===== src/rtl/uart_echo_responder.sv =====
// -----------------------------------------------------------------------------
// uart_echo_responder
//
// Device-side responder of an 8N1 UART link. Bytes arriving on rxSerial are
// deserialized. Each byte with a good stop bit is queued in a small FIFO and
// retransmitted on txSerial. This block is also the loopback target used
// during link bring-up.
//
// Parameters:
//   CLKS_PER_BIT  clock cycles per bit, both directions (>= 4)
//   FIFO_DEPTH    echo buffer entries (power of two, >= 2)
//
// Ports:
//   iclk         clock; all logic runs on the rising edge
//   irst         synchronous, active-high reset
//   rxSerial     serial input; idles high; asynchronous to iclk
//   txHold       when high, no new TX frame starts
//   txSerial     serial output; idles high
//   txActive     high from the first start-bit cycle to the last stop-bit cycle
//   rxDataValid  one-cycle pulse: good byte received
//   rxByte       last good received byte (raw); held until the next good byte
//   frameErr     one-cycle pulse: stop bit sampled low
//   overflow     one-cycle pulse: good byte dropped because the FIFO was full
//   fifoCount    current FIFO occupancy
//
// Optional feature macro: UART_ECHO_UPCASE_EN
//   When defined, bytes 8'h61..8'h7A are converted to upper case before they
//   enter the FIFO. rxByte always shows the raw byte.
// -----------------------------------------------------------------------------
module uart_echo_responder #(
  parameter int CLKS_PER_BIT = 217,
  parameter int FIFO_DEPTH   = 4
) (
  input  logic                          iclk,
  input  logic                          irst,
  input  logic                          rxSerial,
  input  logic                          txHold,
  output logic                          txSerial,
  output logic                          txActive,
  output logic                          rxDataValid,
  output logic [7:0]                    rxByte,
  output logic                          frameErr,
  output logic                          overflow,
  output logic [$clog2(FIFO_DEPTH):0]   fifoCount
);

  localparam int CW    = $clog2(CLKS_PER_BIT);
  localparam int AW    = $clog2(FIFO_DEPTH);
  localparam int CNT_W = AW + 1;

  localparam logic [CW-1:0]    BIT_LAST = CW'(CLKS_PER_BIT - 1);
  localparam logic [CW-1:0]    HALF_BIT = CW'((CLKS_PER_BIT - 1) / 2);
  localparam logic [CNT_W-1:0] FULL_CNT = CNT_W'(FIFO_DEPTH);

  typedef enum logic [1:0] {S_IDLE, S_START, S_DATA, S_STOP} state_e;

  // ---------------------------------------------------------------------------
  // Input synchronizer. The flops reset high so that no false start bit is
  // seen when reset is released.
  // ---------------------------------------------------------------------------
  logic [1:0] sync_q;
  logic       rx_s;

  // NOTE: clocked state is always written with non-blocking (<=) assignments so
  // every flop samples the pre-edge values; combinational blocks use blocking.
  always_ff @(posedge iclk) begin
    if (irst) sync_q <= 2'b11;
    else      sync_q <= {sync_q[0], rxSerial};
  end

  assign rx_s = sync_q[1];

  // ---------------------------------------------------------------------------
  // FIFO control signals. These are shared by the RX and TX sides.
  // ---------------------------------------------------------------------------
  logic [7:0]       mem_q [FIFO_DEPTH];
  logic [AW-1:0]    wptr_q, rptr_q;
  logic [CNT_W-1:0] count_q;
  logic [7:0]       push_data;
  logic             push, pop, full_next;

  state_e tx_state_q, tx_state_d;

  // The TX side pops only from IDLE, so txHold cannot cut a frame short.
  assign pop = (tx_state_q == S_IDLE) && (count_q != '0) && !txHold;
  // A good byte is decided one cycle before its push. This term therefore
  // accounts for a pop that happens in the same cycle as that decision.
  assign full_next = (count_q == FULL_CNT) && !pop;

  // ---------------------------------------------------------------------------
  // RX FSM
  // ---------------------------------------------------------------------------
  state_e        rx_state_q, rx_state_d;
  logic [CW-1:0] rx_cnt_q, rx_cnt_d;
  logic [2:0]    rx_bit_q, rx_bit_d;
  logic [7:0]    rx_shift_q, rx_shift_d;
  logic [7:0]    rx_byte_q, rx_byte_d;
  logic          rx_valid_q, rx_valid_d;
  logic          frame_err_q, frame_err_d;
  logic          overflow_q, overflow_d;

  // NOTE: every signal driven here gets a default value first. As a result
  // no path leaves one unassigned, and no latch is inferred.
  always_comb begin
    rx_state_d  = rx_state_q;
    rx_cnt_d    = rx_cnt_q;
    rx_bit_d    = rx_bit_q;
    rx_shift_d  = rx_shift_q;
    rx_byte_d   = rx_byte_q;
    rx_valid_d  = 1'b0;
    frame_err_d = 1'b0;
    overflow_d  = 1'b0;
    unique case (rx_state_q)
      S_IDLE: begin
        if (!rx_s) begin
          rx_state_d = S_START;
          rx_cnt_d   = '0;
        end
      end
      S_START: begin
        // Resample at the start-bit midpoint. If the line is high here, the
        // low level was a glitch.
        if (rx_cnt_q == HALF_BIT) begin
          rx_cnt_d   = '0;
          rx_bit_d   = '0;
          rx_state_d = rx_s ? S_IDLE : S_DATA;
        end else begin
          rx_cnt_d = rx_cnt_q + 1'b1;
        end
      end
      S_DATA: begin
        if (rx_cnt_q == BIT_LAST) begin
          rx_cnt_d   = '0;
          rx_shift_d = {rx_s, rx_shift_q[7:1]};
          rx_bit_d   = rx_bit_q + 3'd1;
          if (rx_bit_q == 3'd7) rx_state_d = S_STOP;
        end else begin
          rx_cnt_d = rx_cnt_q + 1'b1;
        end
      end
      S_STOP: begin
        if (rx_cnt_q == BIT_LAST) begin
          rx_state_d = S_IDLE;
          rx_cnt_d   = '0;
          if (rx_s) begin
            rx_byte_d  = rx_shift_q;
            rx_valid_d = 1'b1;
            overflow_d = full_next;
          end else begin
            frame_err_d = 1'b1;
          end
        end else begin
          rx_cnt_d = rx_cnt_q + 1'b1;
        end
      end
      default: rx_state_d = S_IDLE;
    endcase
  end

  always_ff @(posedge iclk) begin
    if (irst) begin
      rx_state_q  <= S_IDLE;
      rx_cnt_q    <= '0;
      rx_bit_q    <= '0;
      rx_shift_q  <= '0;
      rx_byte_q   <= '0;
      rx_valid_q  <= 1'b0;
      frame_err_q <= 1'b0;
      overflow_q  <= 1'b0;
    end else begin
      rx_state_q  <= rx_state_d;
      rx_cnt_q    <= rx_cnt_d;
      rx_bit_q    <= rx_bit_d;
      rx_shift_q  <= rx_shift_d;
      rx_byte_q   <= rx_byte_d;
      rx_valid_q  <= rx_valid_d;
      frame_err_q <= frame_err_d;
      overflow_q  <= overflow_d;
    end
  end

  // ---------------------------------------------------------------------------
  // FIFO. The push comes from the registered valid pulse, so the byte is
  // stored at the end of the cycle in which rxDataValid is high.
  // ---------------------------------------------------------------------------
  assign push = rx_valid_q && !overflow_q;

`ifdef UART_ECHO_UPCASE_EN
  always_comb begin
    if (rx_byte_q inside {[8'h61:8'h7A]}) push_data = rx_byte_q - 8'h20;
    else                                  push_data = rx_byte_q;
  end
`else
  assign push_data = rx_byte_q;
`endif

  // NOTE: the storage array has no reset. Only the pointers and the count
  // define which entries are valid, so stale contents are never observed.
  always_ff @(posedge iclk) begin
    if (push) mem_q[wptr_q] <= push_data;
  end

  always_ff @(posedge iclk) begin
    if (irst) begin
      wptr_q  <= '0;
      rptr_q  <= '0;
      count_q <= '0;
    end else begin
      if (push) wptr_q <= wptr_q + 1'b1;
      if (pop)  rptr_q <= rptr_q + 1'b1;
      unique case ({push, pop})
        2'b10:   count_q <= count_q + 1'b1;
        2'b01:   count_q <= count_q - 1'b1;
        default: count_q <= count_q;
      endcase
    end
  end

  // ---------------------------------------------------------------------------
  // TX FSM. The line outputs are registered from the next-state values. This
  // keeps txSerial glitch-free and aligned with the state change.
  // ---------------------------------------------------------------------------
  logic [CW-1:0] tx_cnt_q, tx_cnt_d;
  logic [2:0]    tx_bit_q, tx_bit_d;
  logic [7:0]    tx_shift_q, tx_shift_d;
  logic          tx_serial_q, tx_serial_d;
  logic          tx_active_q, tx_active_d;

  always_comb begin
    tx_state_d = tx_state_q;
    tx_cnt_d   = tx_cnt_q;
    tx_bit_d   = tx_bit_q;
    tx_shift_d = tx_shift_q;
    unique case (tx_state_q)
      S_IDLE: begin
        if (pop) begin
          tx_state_d = S_START;
          tx_cnt_d   = '0;
          tx_shift_d = mem_q[rptr_q];
        end
      end
      S_START: begin
        if (tx_cnt_q == BIT_LAST) begin
          tx_cnt_d   = '0;
          tx_bit_d   = '0;
          tx_state_d = S_DATA;
        end else begin
          tx_cnt_d = tx_cnt_q + 1'b1;
        end
      end
      S_DATA: begin
        if (tx_cnt_q == BIT_LAST) begin
          tx_cnt_d   = '0;
          tx_shift_d = tx_shift_q >> 1;
          tx_bit_d   = tx_bit_q + 3'd1;
          if (tx_bit_q == 3'd7) tx_state_d = S_STOP;
        end else begin
          tx_cnt_d = tx_cnt_q + 1'b1;
        end
      end
      S_STOP: begin
        // Returning to IDLE forces at least one idle-high cycle between frames.
        if (tx_cnt_q == BIT_LAST) begin
          tx_cnt_d   = '0;
          tx_state_d = S_IDLE;
        end else begin
          tx_cnt_d = tx_cnt_q + 1'b1;
        end
      end
      default: tx_state_d = S_IDLE;
    endcase

    unique case (tx_state_d)
      S_START: tx_serial_d = 1'b0;
      S_DATA:  tx_serial_d = tx_shift_d[0];
      default: tx_serial_d = 1'b1;
    endcase
    tx_active_d = (tx_state_d != S_IDLE);
  end

  always_ff @(posedge iclk) begin
    if (irst) begin
      tx_state_q  <= S_IDLE;
      tx_cnt_q    <= '0;
      tx_bit_q    <= '0;
      tx_shift_q  <= '0;
      tx_serial_q <= 1'b1;
      tx_active_q <= 1'b0;
    end else begin
      tx_state_q  <= tx_state_d;
      tx_cnt_q    <= tx_cnt_d;
      tx_bit_q    <= tx_bit_d;
      tx_shift_q  <= tx_shift_d;
      tx_serial_q <= tx_serial_d;
      tx_active_q <= tx_active_d;
    end
  end

  assign txSerial    = tx_serial_q;
  assign txActive    = tx_active_q;
  assign rxDataValid = rx_valid_q;
  assign rxByte      = rx_byte_q;
  assign frameErr    = frame_err_q;
  assign overflow    = overflow_q;
  assign fifoCount   = count_q;

endmodule


===== config.mk =====
export PLATFORM = ihp-sg13g2
export DESIGN_NAME = uart_echo_responder
export DESIGN_NICKNAME = d
export VERILOG_FILES = /design/src/rtl/uart_echo_responder.sv
export SDC_FILE = /design/constraint.sdc
export NUM_CORES = 1
export LEC_CHECK = 0
export BUFFER_PORTS_ARGS = -buffer_cell sg13g2_buf_4
export CAP_MARGIN = 40
export CELL_PAD_IN_SITES_DETAIL_PLACEMENT = 2
export CELL_PAD_IN_SITES_GLOBAL_PLACEMENT = 2
export CORE_ASPECT_RATIO = 1.4
export CORE_MARGIN = 20
export CORE_UTILIZATION = 46
export DETAILED_ROUTE_END_ITERATION = 16
export HOLD_SLACK_MARGIN = 0.1
export PLACE_DENSITY = 0.84
export SLEW_MARGIN = 25
export SYNTH_ARGS = -nofsm -noshare
export SYNTH_HDL_FRONTEND = slang
export SYNTH_SLANG_ARGS = --single-unit

===== constraint.sdc =====
create_clock -name iclk -period 2.75 [get_ports iclk]
set_input_delay 0 -clock iclk [delete_from_list [all_inputs] [get_ports iclk]]
set_output_delay 0 -clock iclk [all_outputs]
set_load 0.03 [all_outputs]

# Yosys cells after proc, flatten, opt, wreduce, memory -nomap -nowiden
# Memory sizes are Yosys's and may differ from the RTL's. A register that Yosys moved wholly into a read port is not among the register bits.
# Cells that the tools add are included.
[word_totals] regBits=64 inputBits=4 out_inout_bits=16 elab_cells=117 ram_bits=32 n_memories=1
[op_classes] muxes=37 reduce_logical=25 add_sub_neg=8 eq_ne=24 bitwise=3
[memory_table] name="mem_q" words=4 width=8 rd=1 rd_ports_with_merged_regs=1 wr=1 line_no="76" text="logic [7:0] mem_q [FIFO_DEPTH];"
[op_table] cell="$mux W8" n=7
[op_table] cell="$pmux W8 S2" n=2
[op_table] cell="$mux W2" n=13
[op_table] cell="$pmux W8 S3" n=1
[op_table] cell="$pmux W3 S2" n=3
[op_table] cell="$add A8 B1 Y8 const B" n=2
[op_table] cell="$eq A8 B8 Y1 const B" n=2
[op_table] cell="$ne A2 B2 Y1 const B" n=8
[op_table] cell="$pmux W2 S4" n=2
[op_table] cell="$eq A2 B2 Y1 const B" n=6
[op_table] cell="$mux W3" n=4
[op_table] cell="$reduce_and A3 Y1" n=4
[op_table] cell="$reduce_bool A2 Y1" n=5
[op_table] cell="$add A3 B1 Y3 const B" n=3
[op_table] cell="$eq A3 B3 Y1 const B" n=3
[op_table] cell="$eq A2 B1 Y1 const B" n=4
[op_table] cell="$eq A8 B7 Y1 const B" n=1
[op_table] cell="$reduce_or A3 Y1" n=2
[op_table] cell="$reduce_and A5 Y1" n=1
[op_table] cell="$add A2 B1 Y2 const B" n=2
[op_table] cell="$logic_and A1 B1 Y1" n=4
[op_table] cell="$logic_not A2 Y1" n=2
[op_table] cell="$mux W1" n=4
[op_table] cell="$reduce_or A4 Y1" n=1
[op_table] cell="other kinds (7)" n=11

# Longest topological paths before layout
# Gate-level depths: netlist (run 1).
[depth] depth_word=7 ltp_mapped=8 depth_no_buf=5

# Worst setup path before layout (run 1)
# Ideal clock, no wire load.
[synth_path] path_type="register to register" start="register rx_valid_q, in the netlist rxDataValid" end="memory mem_q[1][0]" required_ps=2627 arrival_time_ps=997 path_buffers=2 path_slack_ps=1630 stages_incl_launch_ff=7 period_less_slack_ps=1120 setup_ps=123 cell_sequence="dfrbpq_1 nor2b_1 buf_2 nand2_1 nor2_1 buf_1 mux2_1"
[synth_via] elab_chain_cells=3
[synth_rtl] item="start: declaration" line_no="98" text="logic rx_valid_q, rx_valid_d;"
[synth_rtl] item="start signal: assignment" line_no="176" text="rx_valid_q <= rx_valid_d;"
[synth_rtl] item="$logic_and A1 B1 Y1" line_no="186" text="assign push = rx_valid_q && !overflow_q;"
[synth_rtl] item="$mux W1" line_no="200" text="if (push) mem_q[wptr_q] <= push_data;"
[synth_rtl] item="$mux W1 (not written as such)" line_no="200"
[synth_rtl] item="end: declaration" line_no="76"
# Every way passes these cells.

# Final worst setup path (run 1)
[layout_path] start="register rx_valid_q, in the netlist rxDataValid" end="memory mem_q[1][6]"
# The elaborated chain is that of the path after synthesis.

==> results.sh, run 1 <==
export IMPL_synth_warnings=1
export IMPL_setup_viol=0
export IMPL_slew_viol_final=0
export IMPL_cts_max_path_buffers=2
export IMPL_grt_pass1_wl_um=25730
export IMPL_final_core_util_pct=56.10
export IMPL_num_io_pins=20
export IMPL_cts_inserted_buffers=17
export IMPL_ys_ff_latch=98
export IMPL_failed_checks="fanout limit"
export IMPL_cts_sinks=98
export IMPL_drtAntennaViolNets=0
export IMPL_cts_tree="built"
export IMPL_r2r_start="rxDataValid"
export IMPL_postLayoutCellArea_um2=10300
export IMPL_synthesis_area_um2=8669
export IMPL_busiest_layer="Metal2"
export IMPL_antenna_found_initial=0
export IMPL_syn_avg_cell_area_um2=19.01
export IMPL_cellLeakagePower_uw=0.5461
export IMPL_via_per_inst=6.012
export IMPL_setup_tns_ns=0
export IMPL_grtUsageTotal_pct=7.235
export IMPL_min_to="rx_cnt_q[1]"
export IMPL_place_area_um2=9428
export IMPL_skew_ns=0.008226
export IMPL_synth_cells=456
export IMPL_ys_types=37
export IMPL_clk_latency_ns=0.30
export IMPL_die_area_um2=31580
export IMPL_period_minus_slack_ns=1.518
export IMPL_status="finished with violations"
export IMPL_antenna_cells=0
export IMPL_netlist_top_cells_area="dfrbpq_1, mux2_1, a21oi_1"
export IMPL_post_drt_wl_per_cell_um=27.32
export IMPL_finalCritPeriodShare_pct=55.21
export IMPL_ctsHtreeMaxLevel=4
export IMPL_synth_flop_cell="dfrbpq_1"
export IMPL_routabilityCongestion=0.4656
export IMPL_endpoint_kind="register"
export IMPL_post_synth_top_count_cell="dfrbpq_1"
export IMPL_fin_hold_ws_ns=0.2330
export IMPL_hold_depth=3
export IMPL_nets=577
export IMPL_cp_max_fo=8
export IMPL_overflow=0
export IMPL_rsz0062_at_grt="false"
export IMPL_cap_violations=0
export IMPL_finalHoldViolCount=0
export IMPL_die_width_um=156.0
export IMPL_drc_errors=0
export IMPL_reg2reg_slack_ns=1.23
export IMPL_syn2layout_area_growth_pct=18.84
export IMPL_grt_max_degree=17
export IMPL_cp_arrival_ns=1.69
export IMPL_firstDrtPassIters=6
export IMPL_slew_headroom_pct=67.25
export IMPL_dieHeight_um=202.4
export IMPL_synth_area_leader_cell="dfrbpq_1"
export IMPL_use_metal4_pct=0
export IMPL_seq_area_frac_synth_pct=55.38
export IMPL_drv_fanout=1
export IMPL_wl_um=15980
export IMPL_dr_total_vias=3517
export IMPL_gr_usage_metal3_pct=9.646
export IMPL_io_buffer_count=19
export IMPL_grt_use_metal2_pct=20.46
export IMPL_synth_top_cell_area_share_pct=55.38
export IMPL_min_delay_start="irst"
export IMPL_rows=42
export IMPL_final_cells=585
export IMPL_root_buffer="buf_8"
export IMPL_critical_path_class="register to register"
export IMPL_p_per_area_nw_per_um2=351.3
export IMPL_core_area_um2=18370
export IMPL_r2r_cells=4
export IMPL_grt_pass1_vias=3772
export IMPL_clkTransAtPathRegs_ns=0.03
export IMPL_start_util_pct=47.20
export IMPL_worst_ir_drop_vdd_v=0.005334
export IMPL_critical_path_required_ns=2.92
export IMPL_post_cts_repair_setup_buffers=0
export IMPL_tightest_slew_ns=0.8211
export IMPL_worstHoldPathType="input pin to register"
export IMPL_dp_hpwl_um=11230
export IMPL_layout_drive_gt1_share_pct=7.179
export IMPL_drt_first_iter_violations=152
export IMPL_taps=0
export IMPL_synthTopCellsByCount="dfrbpq_1, nand2_1, a21oi_1"
export IMPL_cp_start_kind="register"
export IMPL_timing_fmax_mhz=658.7
export IMPL_dp_cells=551
export IMPL_timing_rr_end="mem_q[1][6]"
## timing repair
item,in CTS,in global routing
endpoints found under the setup margin,0,0
gates resized for setup,0,0
hold endpoints to repair,32,0
hold buffers,3,0
## power by group
part / total [uW] / switching (uW) / internal, uW
Combinational: 261 / 145 / 116
Sequential: 2030 / 41.8 / 1980
Clock: 1330 / 445 / 886
## flip-flops by register name, summed over array words and instances, names as in the netlist, 2 cells and up, named ones only
name and count:
rptr_q 2, tx_cnt_q 8, mem_q 32, wptr_q 2, rx_shift_q 8, tx_shift_q 8, sync_q 2, tx_bit_q 3
rx_state_q 2, rx_bit_q 3, fifoCount 3, rx_cnt_q 8, rxByte 8, tx_state_q 2
## how the worst max path moves through the flow
stage / from / end / slack [ns] / depth (start not counted)
floorplan: rxDataValid / mem_q[1][0] / 1.63 / 6
detailed placement: rxDataValid / mem_q[1][6] / 1.23 / 4
finish: rxDataValid / mem_q[1][6] / 1.23 / 4
CTS: rxDataValid / mem_q[1][6] / 1.20 / 4
global route: rxDataValid / mem_q[1][6] / 1.08 / 4
global placement: rxDataValid / mem_q[1][5] / 1.29 / 4
## layout by cell type (no fill, tap or decap), types with 2 or more instances in the layout
cell / synthesis / routed
or3_1: 4 / 4
a22oi_1: 10 / 10
a221oi_1: 2 / 2
xor2_1: 8 / 8
nand4_1: 6 / 6
and2_1: 8 / 8
inv_1: 6 / 20
dfrbpq_1: 98 / 98
mux2_1: 34 / 34
nand3_1: 12 / 12
nor4_1: 2 / 2
tiehi: 1 / 98
buf_1: 23 / 17
o21ai_1: 20 / 20
and4_1: 6 / 6
nor2_1: 36 / 36
and3_1: 4 / 4
nor2b_1: 7 / 7
dlygate4sd3_1: 0 / 3
mux4_1: 8 / 8
buf_4: 5 / 19
or2_1: 4 / 4
buf_16: 0 / 16
xnor2_1: 10 / 10
nand2b_1: 5 / 5
nand2_1: 52 / 52
nand3b_1: 7 / 7
a21oi_1: 48 / 48
nor3_1: 12 / 12
## layer usage
layer	wire length, um	part of all wire [%]
Metal2	9954	62
Metal5	0	0
Metal3	5847	37
Metal4	182	1.1
## per-stage QoR
step	setup slack, ns	total power (uW)
after floorplan	1.630	2237
after CTS	1.203	3645
after global placement	1.291	2293
after detailed placement	1.231	2300
after global routing	1.076	3728
final	1.232	3619
## worst max-delay path, stage by stage, from the launching register on
cell and delay (ns):
dfrbpq_1 0.20, nor2b_1 0.29, nand2_1 0.14, nor2_1 0.48
mux2_1 0.28
## cell families after synthesis
kind of cell           after synthesis  synth area share (%)
AND/OR/NAND/NOR                    171                 17.52
flip-flops                          98                 55.38
buffers and inverters               44                 4.353
AO/OA/AOI/OAI                       82                 9.017
other                                1               0.08372
XOR/XNOR                            18                 3.014
multiplexers                        42                 10.63
## layout make-up
cell class | count | area, um2
Clock inverter | 14 | 76.20
Inverter | 6 | 32.66
Sequential cell | 98 | 4801
Timing Repair Buffer | 39 | 448.2
Tie cell | 98 | 711.2
Clock buffer | 17 | 749.3
Fill cell | 1085 | 8063
Multi-Input combinational cell | 313 | 3484
Power figures use the tool's default switching activity.
==> run 2: changes to the inputs <==
--- a/config.mk
+++ b/config.mk
@@ -11,10 +11,10 @@
 export CELL_PAD_IN_SITES_GLOBAL_PLACEMENT = 2
 export CORE_ASPECT_RATIO = 1.4
 export CORE_MARGIN = 20
-export CORE_UTILIZATION = 46
+export CORE_UTILIZATION = 43
 export DETAILED_ROUTE_END_ITERATION = 16
 export HOLD_SLACK_MARGIN = 0.1
-export PLACE_DENSITY = 0.84
+export PLACE_DENSITY = 0.79
 export SLEW_MARGIN = 25
 export SYNTH_ARGS = -nofsm -noshare
 export SYNTH_HDL_FRONTEND = slang
==> constraint.sdc (replaced) <==
create_clock -name iclk -period 1.4 [get_ports iclk]
set_input_delay 0 -clock iclk [delete_from_list [all_inputs] [get_ports iclk]]
set_output_delay 0 -clock iclk [all_outputs]
set_load 0.03 [all_outputs]
==> run 2 against run 1 <==
Effect of this change: the flow still finishes with violations (fanout limit); die area grew 5.4%; core utilization decreased by 2.6 points; register-to-register slack lost 1.1 ns; sequential cell count did not move; critical path type unchanged; largest power group unchanged.
==> results.sh, run 2 (same netlist as run 1, synthesis figures left out) <==
export IMPL_ctsHtreeMaxLevel=4
export IMPL_cts_sinks=98
export IMPL_dr_total_vias=3447
export IMPL_nFillCells=1197
export IMPL_dieHeight_um=208.0
export IMPL_p_per_area_nw_per_um2=685.5
export IMPL_cp_max_fo=8
export IMPL_slew_viol_final=0
export IMPL_place_area_um2=9513
export IMPL_critical_path_required_ns=1.56
export IMPL_r2r_cells=5
export IMPL_overflow=0
export IMPL_drtAntennaViolNets=0
export IMPL_worstHoldPathType="input pin to register"
export IMPL_multi_input_area_um2=3484
export IMPL_setup_tns_ns=0
export IMPL_cts_tree="built"
export IMPL_grt_pass1_wl_um=25470
export IMPL_slew_headroom_pct=88.28
export IMPL_setup_viol=0
export IMPL_fin_hold_ws_ns=0.2324
export IMPL_skew_ns=0.007660
export IMPL_finalHoldViolCount=0
export IMPL_cellLeakagePower_uw=0.5986
export IMPL_setup_slack_ns=0.1675
export IMPL_cp_start_kind="register"
export IMPL_largest_register_ffs=32
export IMPL_seqCellArea_um2=4801
export IMPL_via_per_inst=5.784
export IMPL_io_buffer_count=19
export IMPL_core_area_um2=19430
export IMPL_rows=43
export IMPL_num_io_pins=20
export IMPL_layout_drive_gt1_share_pct=7.550
export IMPL_die_width_um=160
export IMPL_tightest_slew_ns=0.2938
export IMPL_drv_fanout=1
export IMPL_timing_fmax_mhz=811.4
export IMPL_die_area_um2=33280
export IMPL_firstDrtPassIters=4
export IMPL_grtUsageTotal_pct=6.693
export IMPL_start_util_pct=44.63
export IMPL_finalCritPeriodShare_pct=88.03
export IMPL_antenna_cells=0
export IMPL_finalPower_uw=7121
export IMPL_clk_latency_ns=0.30
export IMPL_syn2layout_area_growth_pct=19.82
export IMPL_dp_hpwl_um=11430
export IMPL_taps=0
export IMPL_cp_arrival_ns=1.40
export IMPL_post_drt_wl_per_cell_um=26.24
export IMPL_nets=588
export IMPL_drc_errors=0
export IMPL_clkTransAtPathRegs_ns=0.03
export IMPL_worst_ir_drop_vdd_v=0.01202
export IMPL_failed_checks="fanout limit"
export IMPL_antenna_found_initial=0
export IMPL_grt_pass1_vias=3808
export IMPL_cts_inserted_buffers=17
export IMPL_routabilityCongestion=0.4707
export IMPL_place_ws_ns=0.1732
export IMPL_endpoint_kind="register"
export IMPL_post_cts_repair_setup_buffers=0
export IMPL_hold_depth=3
export IMPL_postLayoutCellArea_um2=10390
export IMPL_critical_path_class="register to register"
export IMPL_cap_violations=0
export IMPL_top_register="mem_q"
export IMPL_grt_max_degree=17
export IMPL_root_buffer="buf_8"
export IMPL_rsz0062_at_grt="false"
export IMPL_wl_um=15640
export IMPL_period_minus_slack_ns=1.232
export IMPL_layout_common_cells="dfrbpq_1, tiehi, nand2_1, a21oi_1, nor2_1"
export IMPL_cts_max_path_buffers=2
export IMPL_status="finished with violations"
export IMPL_drt_first_iter_violations=198
==> run 2: changes by cell type in the layout (fill, tap and decap cells not counted) <==
cell,before,now
buf_1,17,25
buf_2,0,3
==> run 2: per-stage QoR <==
step / cells / utilization (%)
after floorplan: 553 / -
after global placement: 562 / 48.97
after detailed placement: 562 / 48.97
after CTS: 596 / 53.47
after global routing: 596 / 53.47
final: 596 / 53.47
==> run 2: timing repair <==
| action | CTS | global route |
|---|---|---|
| hold buffers | 3 | 0 |
| resized for setup | 0 | 0 |
| hold endpoints to repair | 24 | 0 |
==> run 2: worst paths after layout <==
check	start	to	slack [ns]
min	irst	rx_cnt_q[1]	0.23
min reg2reg	sync_q[0]	sync_q[1]	0.30
max	rx_state_q[1]	rxByte[3]	0.17
max reg2reg	rx_state_q[1]	rxByte[3]	0.17
==> run 2: where the power goes <==
group          internal [uW]  total, uW  switching [uW]
clock                   1740       2610             872
combinational            235        561             326
sequential              3900       3950            50.8
==> run 2: cell type report <==
type / count / share of cell area (%)
Multi-Input combinational cell: 313 / 33.54
Inverter: 6 / 0.3144
Clock inverter: 14 / 0.7336
Clock buffer: 17 / 7.214
Tie cell: 98 / 6.847
Sequential cell: 98 / 46.22
Timing Repair Buffer: 50 / 5.135
==> run 2: worst max-delay path, stage by stage, from the launching register on <==
cell	delay, ns
dfrbpq_1	0.24
nand2_2	0.11
nor3_1	0.24
and4_1	0.32
nand2_1	0.09
a21oi_1	0.09
==> run 2: per-layer routing <==
layer	GRT usage, %	routed length, um	vias to the layer above
Metal1	-	-	1841
Metal2	19.61	9797	1573
Metal4	0.02774	226	0
Metal5	0	0	-
Metal3	8.622	5612	33
==> run 3: changes to the inputs <==
--- a/config.mk
+++ b/config.mk
@@ -15,6 +15,7 @@
 export DETAILED_ROUTE_END_ITERATION = 16
 export HOLD_SLACK_MARGIN = 0.1
 export PLACE_DENSITY = 0.79
+export REMOVE_ABC_BUFFERS = 1
 export SLEW_MARGIN = 25
 export SYNTH_ARGS = -nofsm -noshare
 export SYNTH_HDL_FRONTEND = slang
==> run 3 against run 2 <==
Effect of this change: the run still ends with fanout limit unresolved; wire length shrank 0.95%; power grew 0.33%; setup slack lost 0.052 ns; register-to-register slack lost 0.05 ns; largest cell class unchanged; highest routed layer unchanged.
==> results.sh, run 3 (same netlist as run 1, synthesis figures left out) <==
export IMPL_status="finished with violations"
export IMPL_failed_checks="fanout limit"
export IMPL_via_per_inst=5.870
export IMPL_antenna_found_initial=0
export IMPL_finalCritPeriodShare_pct=91.71
export IMPL_routabilityCongestion=0.4725
export IMPL_num_io_pins=20
export IMPL_grt_max_degree=17
export IMPL_dieHeight_um=208.0
export IMPL_post_drt_wl_per_cell_um=25.90
export IMPL_wl_metal4_um=178
export IMPL_dp_cells=564
export IMPL_cts_inserted_buffers=17
export IMPL_worstHoldPathType="input pin to register"
export IMPL_layout_drive_gt1_share_pct=8.027
export IMPL_grt_pass1_wl_um=24920
export IMPL_rsz0062_at_grt="false"
export IMPL_clock_power_share_pct=36.7
export IMPL_clk_latency_ns=0.30
export IMPL_slew_viol_final=0
export IMPL_cp_max_fo=8
export IMPL_wl_metal2_um=9560
export IMPL_setup_worst_path_start="rx_state_q[1]"
export IMPL_layout_common_cells="dfrbpq_1, tiehi, nand2_1, a21oi_1, nor2_1"
export IMPL_cellLeakagePower_uw=0.6003
export IMPL_antenna_cells=0
export IMPL_p_per_area_nw_per_um2=685.5
export IMPL_setup_viol=0
export IMPL_drc_errors=0
export IMPL_setup_slack_ns=0.1160
export IMPL_largest_register_ffs=32
export IMPL_tightest_slew_ns=0.2925
export IMPL_p_int_uw=5893
export IMPL_die_area_um2=33280
export IMPL_drtAntennaViolNets=0
export IMPL_core_area_um2=19430
export IMPL_rows=43
export IMPL_crit_chain="nand2_2 > nor3_1 > and4_1 > nand2_1 > a21oi_1"
export IMPL_root_buffer="buf_8"
export IMPL_die_width_um=160
export IMPL_ctsHtreeMaxLevel=4
export IMPL_setup_tns_ns=0
export IMPL_comb_power_share_pct=8.2
export IMPL_place_ws_ns=0.1193
export IMPL_postLayoutCellArea_um2=10420
export IMPL_io_buffer_count=19
export IMPL_dp_hpwl_um=11440
export IMPL_finalHoldViolCount=0
export IMPL_p_sw_share_pct=17.50
export IMPL_overflow=0
export IMPL_worst_ir_drop_vdd_v=0.01210
export IMPL_place_area_um2=9547
export IMPL_wl_um=15490
export IMPL_syn2layout_area_growth_pct=20.22
export IMPL_cp_arrival_ns=1.45
export IMPL_skew_ns=0.005834
export IMPL_grtUsageTotal_pct=6.553
export IMPL_cts_max_path_buffers=2
export IMPL_top_register="mem_q"
export IMPL_critical_path_class="register to register"
export IMPL_final_cells=598
export IMPL_sequentialPowerShare_pct=55.1
export IMPL_critical_path_required_ns=1.57
export IMPL_wl_metal3_um=5749
export IMPL_power_switching_uw=1250
export IMPL_cts_tree="built"
export IMPL_endpoint_kind="register"
export IMPL_cp_start_kind="register"
export IMPL_drv_fanout=1
export IMPL_ctsHoldBuffers=3
export IMPL_clkTransAtPathRegs_ns=0.03
export IMPL_cts_resized=0
export IMPL_cap_violations=0
export IMPL_grt_pass1_vias=3741
export IMPL_critPathSlowestCell="and4_1"
export IMPL_drt_first_iter_violations=132
export IMPL_timing_fmax_mhz=778.8
export IMPL_critical_path_max_stage_delay_ns=0.34
export IMPL_dr_total_vias=3510
export IMPL_taps=0
export IMPL_post_cts_repair_setup_buffers=0
export IMPL_firstDrtPassIters=4
export IMPL_slew_headroom_pct=88.33
export IMPL_r2r_start="rx_state_q[1]"
export IMPL_min_delay_start="irst"
export IMPL_cts_sinks=98
export IMPL_period_minus_slack_ns=1.284
export IMPL_start_util_pct=44.63
export IMPL_nets=590
run 3: through the flow:
step / util, % / hold slack (ns) / total power, uW
2_1_floorplan: - / 0.05040 / 4341
3_3_place_gp: 49.15 / 0.1798 / 4549
3_5_place_dp: 49.15 / 0.1825 / 4557
4_1_cts: 53.65 / 0.2411 / 7190
5_1_grt: 53.65 / 0.2434 / 7357
6_report: 53.65 / 0.2477 / 7144
run 3: routing by layer:
metal / global-route usage (%) / share of wire (%)
Metal2: 18.81 / 62
Metal3: 8.725 / 37
Metal4: 0.04161 / 1.1
Metal5: 0 / 0
run 3: power by group through the flow:
stage | Clock [uW] | Combinational [uW] | Sequential [uW]
6_report | 2620 | 587 | 3940
3_3_place_gp | 0 | 575 | 3970
4_1_cts | 2660 | 591 | 3940
3_5_place_dp | 0 | 582 | 3970
5_1_grt | 2760 | 648 | 3940
2_1_floorplan | 0 | 312 | 4030
run 3: final cells by class:
cell class / instances / area, um2
fill: 1180 / 9005
clock inverter: 14 / 76.20
inverter: 6 / 32.66
sequential: 98 / 4801
timing repair buffer: 52 / 567.9
clock buffer: 17 / 749.3
multi-input combinational: 313 / 3484
tie: 98 / 711.2
run 3: path summary, 6_finish.rpt:
path / slack [ns] / depth (start not counted) / endpoint
max: 0.12 / 5 / rxByte[6]
max reg2reg: 0.12 / 5 / rxByte[6]
min: 0.25 / 3 / rx_cnt_q[1]
min reg2reg: 0.29 / 1 / sync_q[1]
run 3: worst max-delay path: cells and delay by family (launching register included):
family / cells / cell delay (ns)
AND/OR/NAND/NOR: 4 / 0.81
AO/OA/AOI/OAI: 1 / 0.09
flip-flops: 1 / 0.25
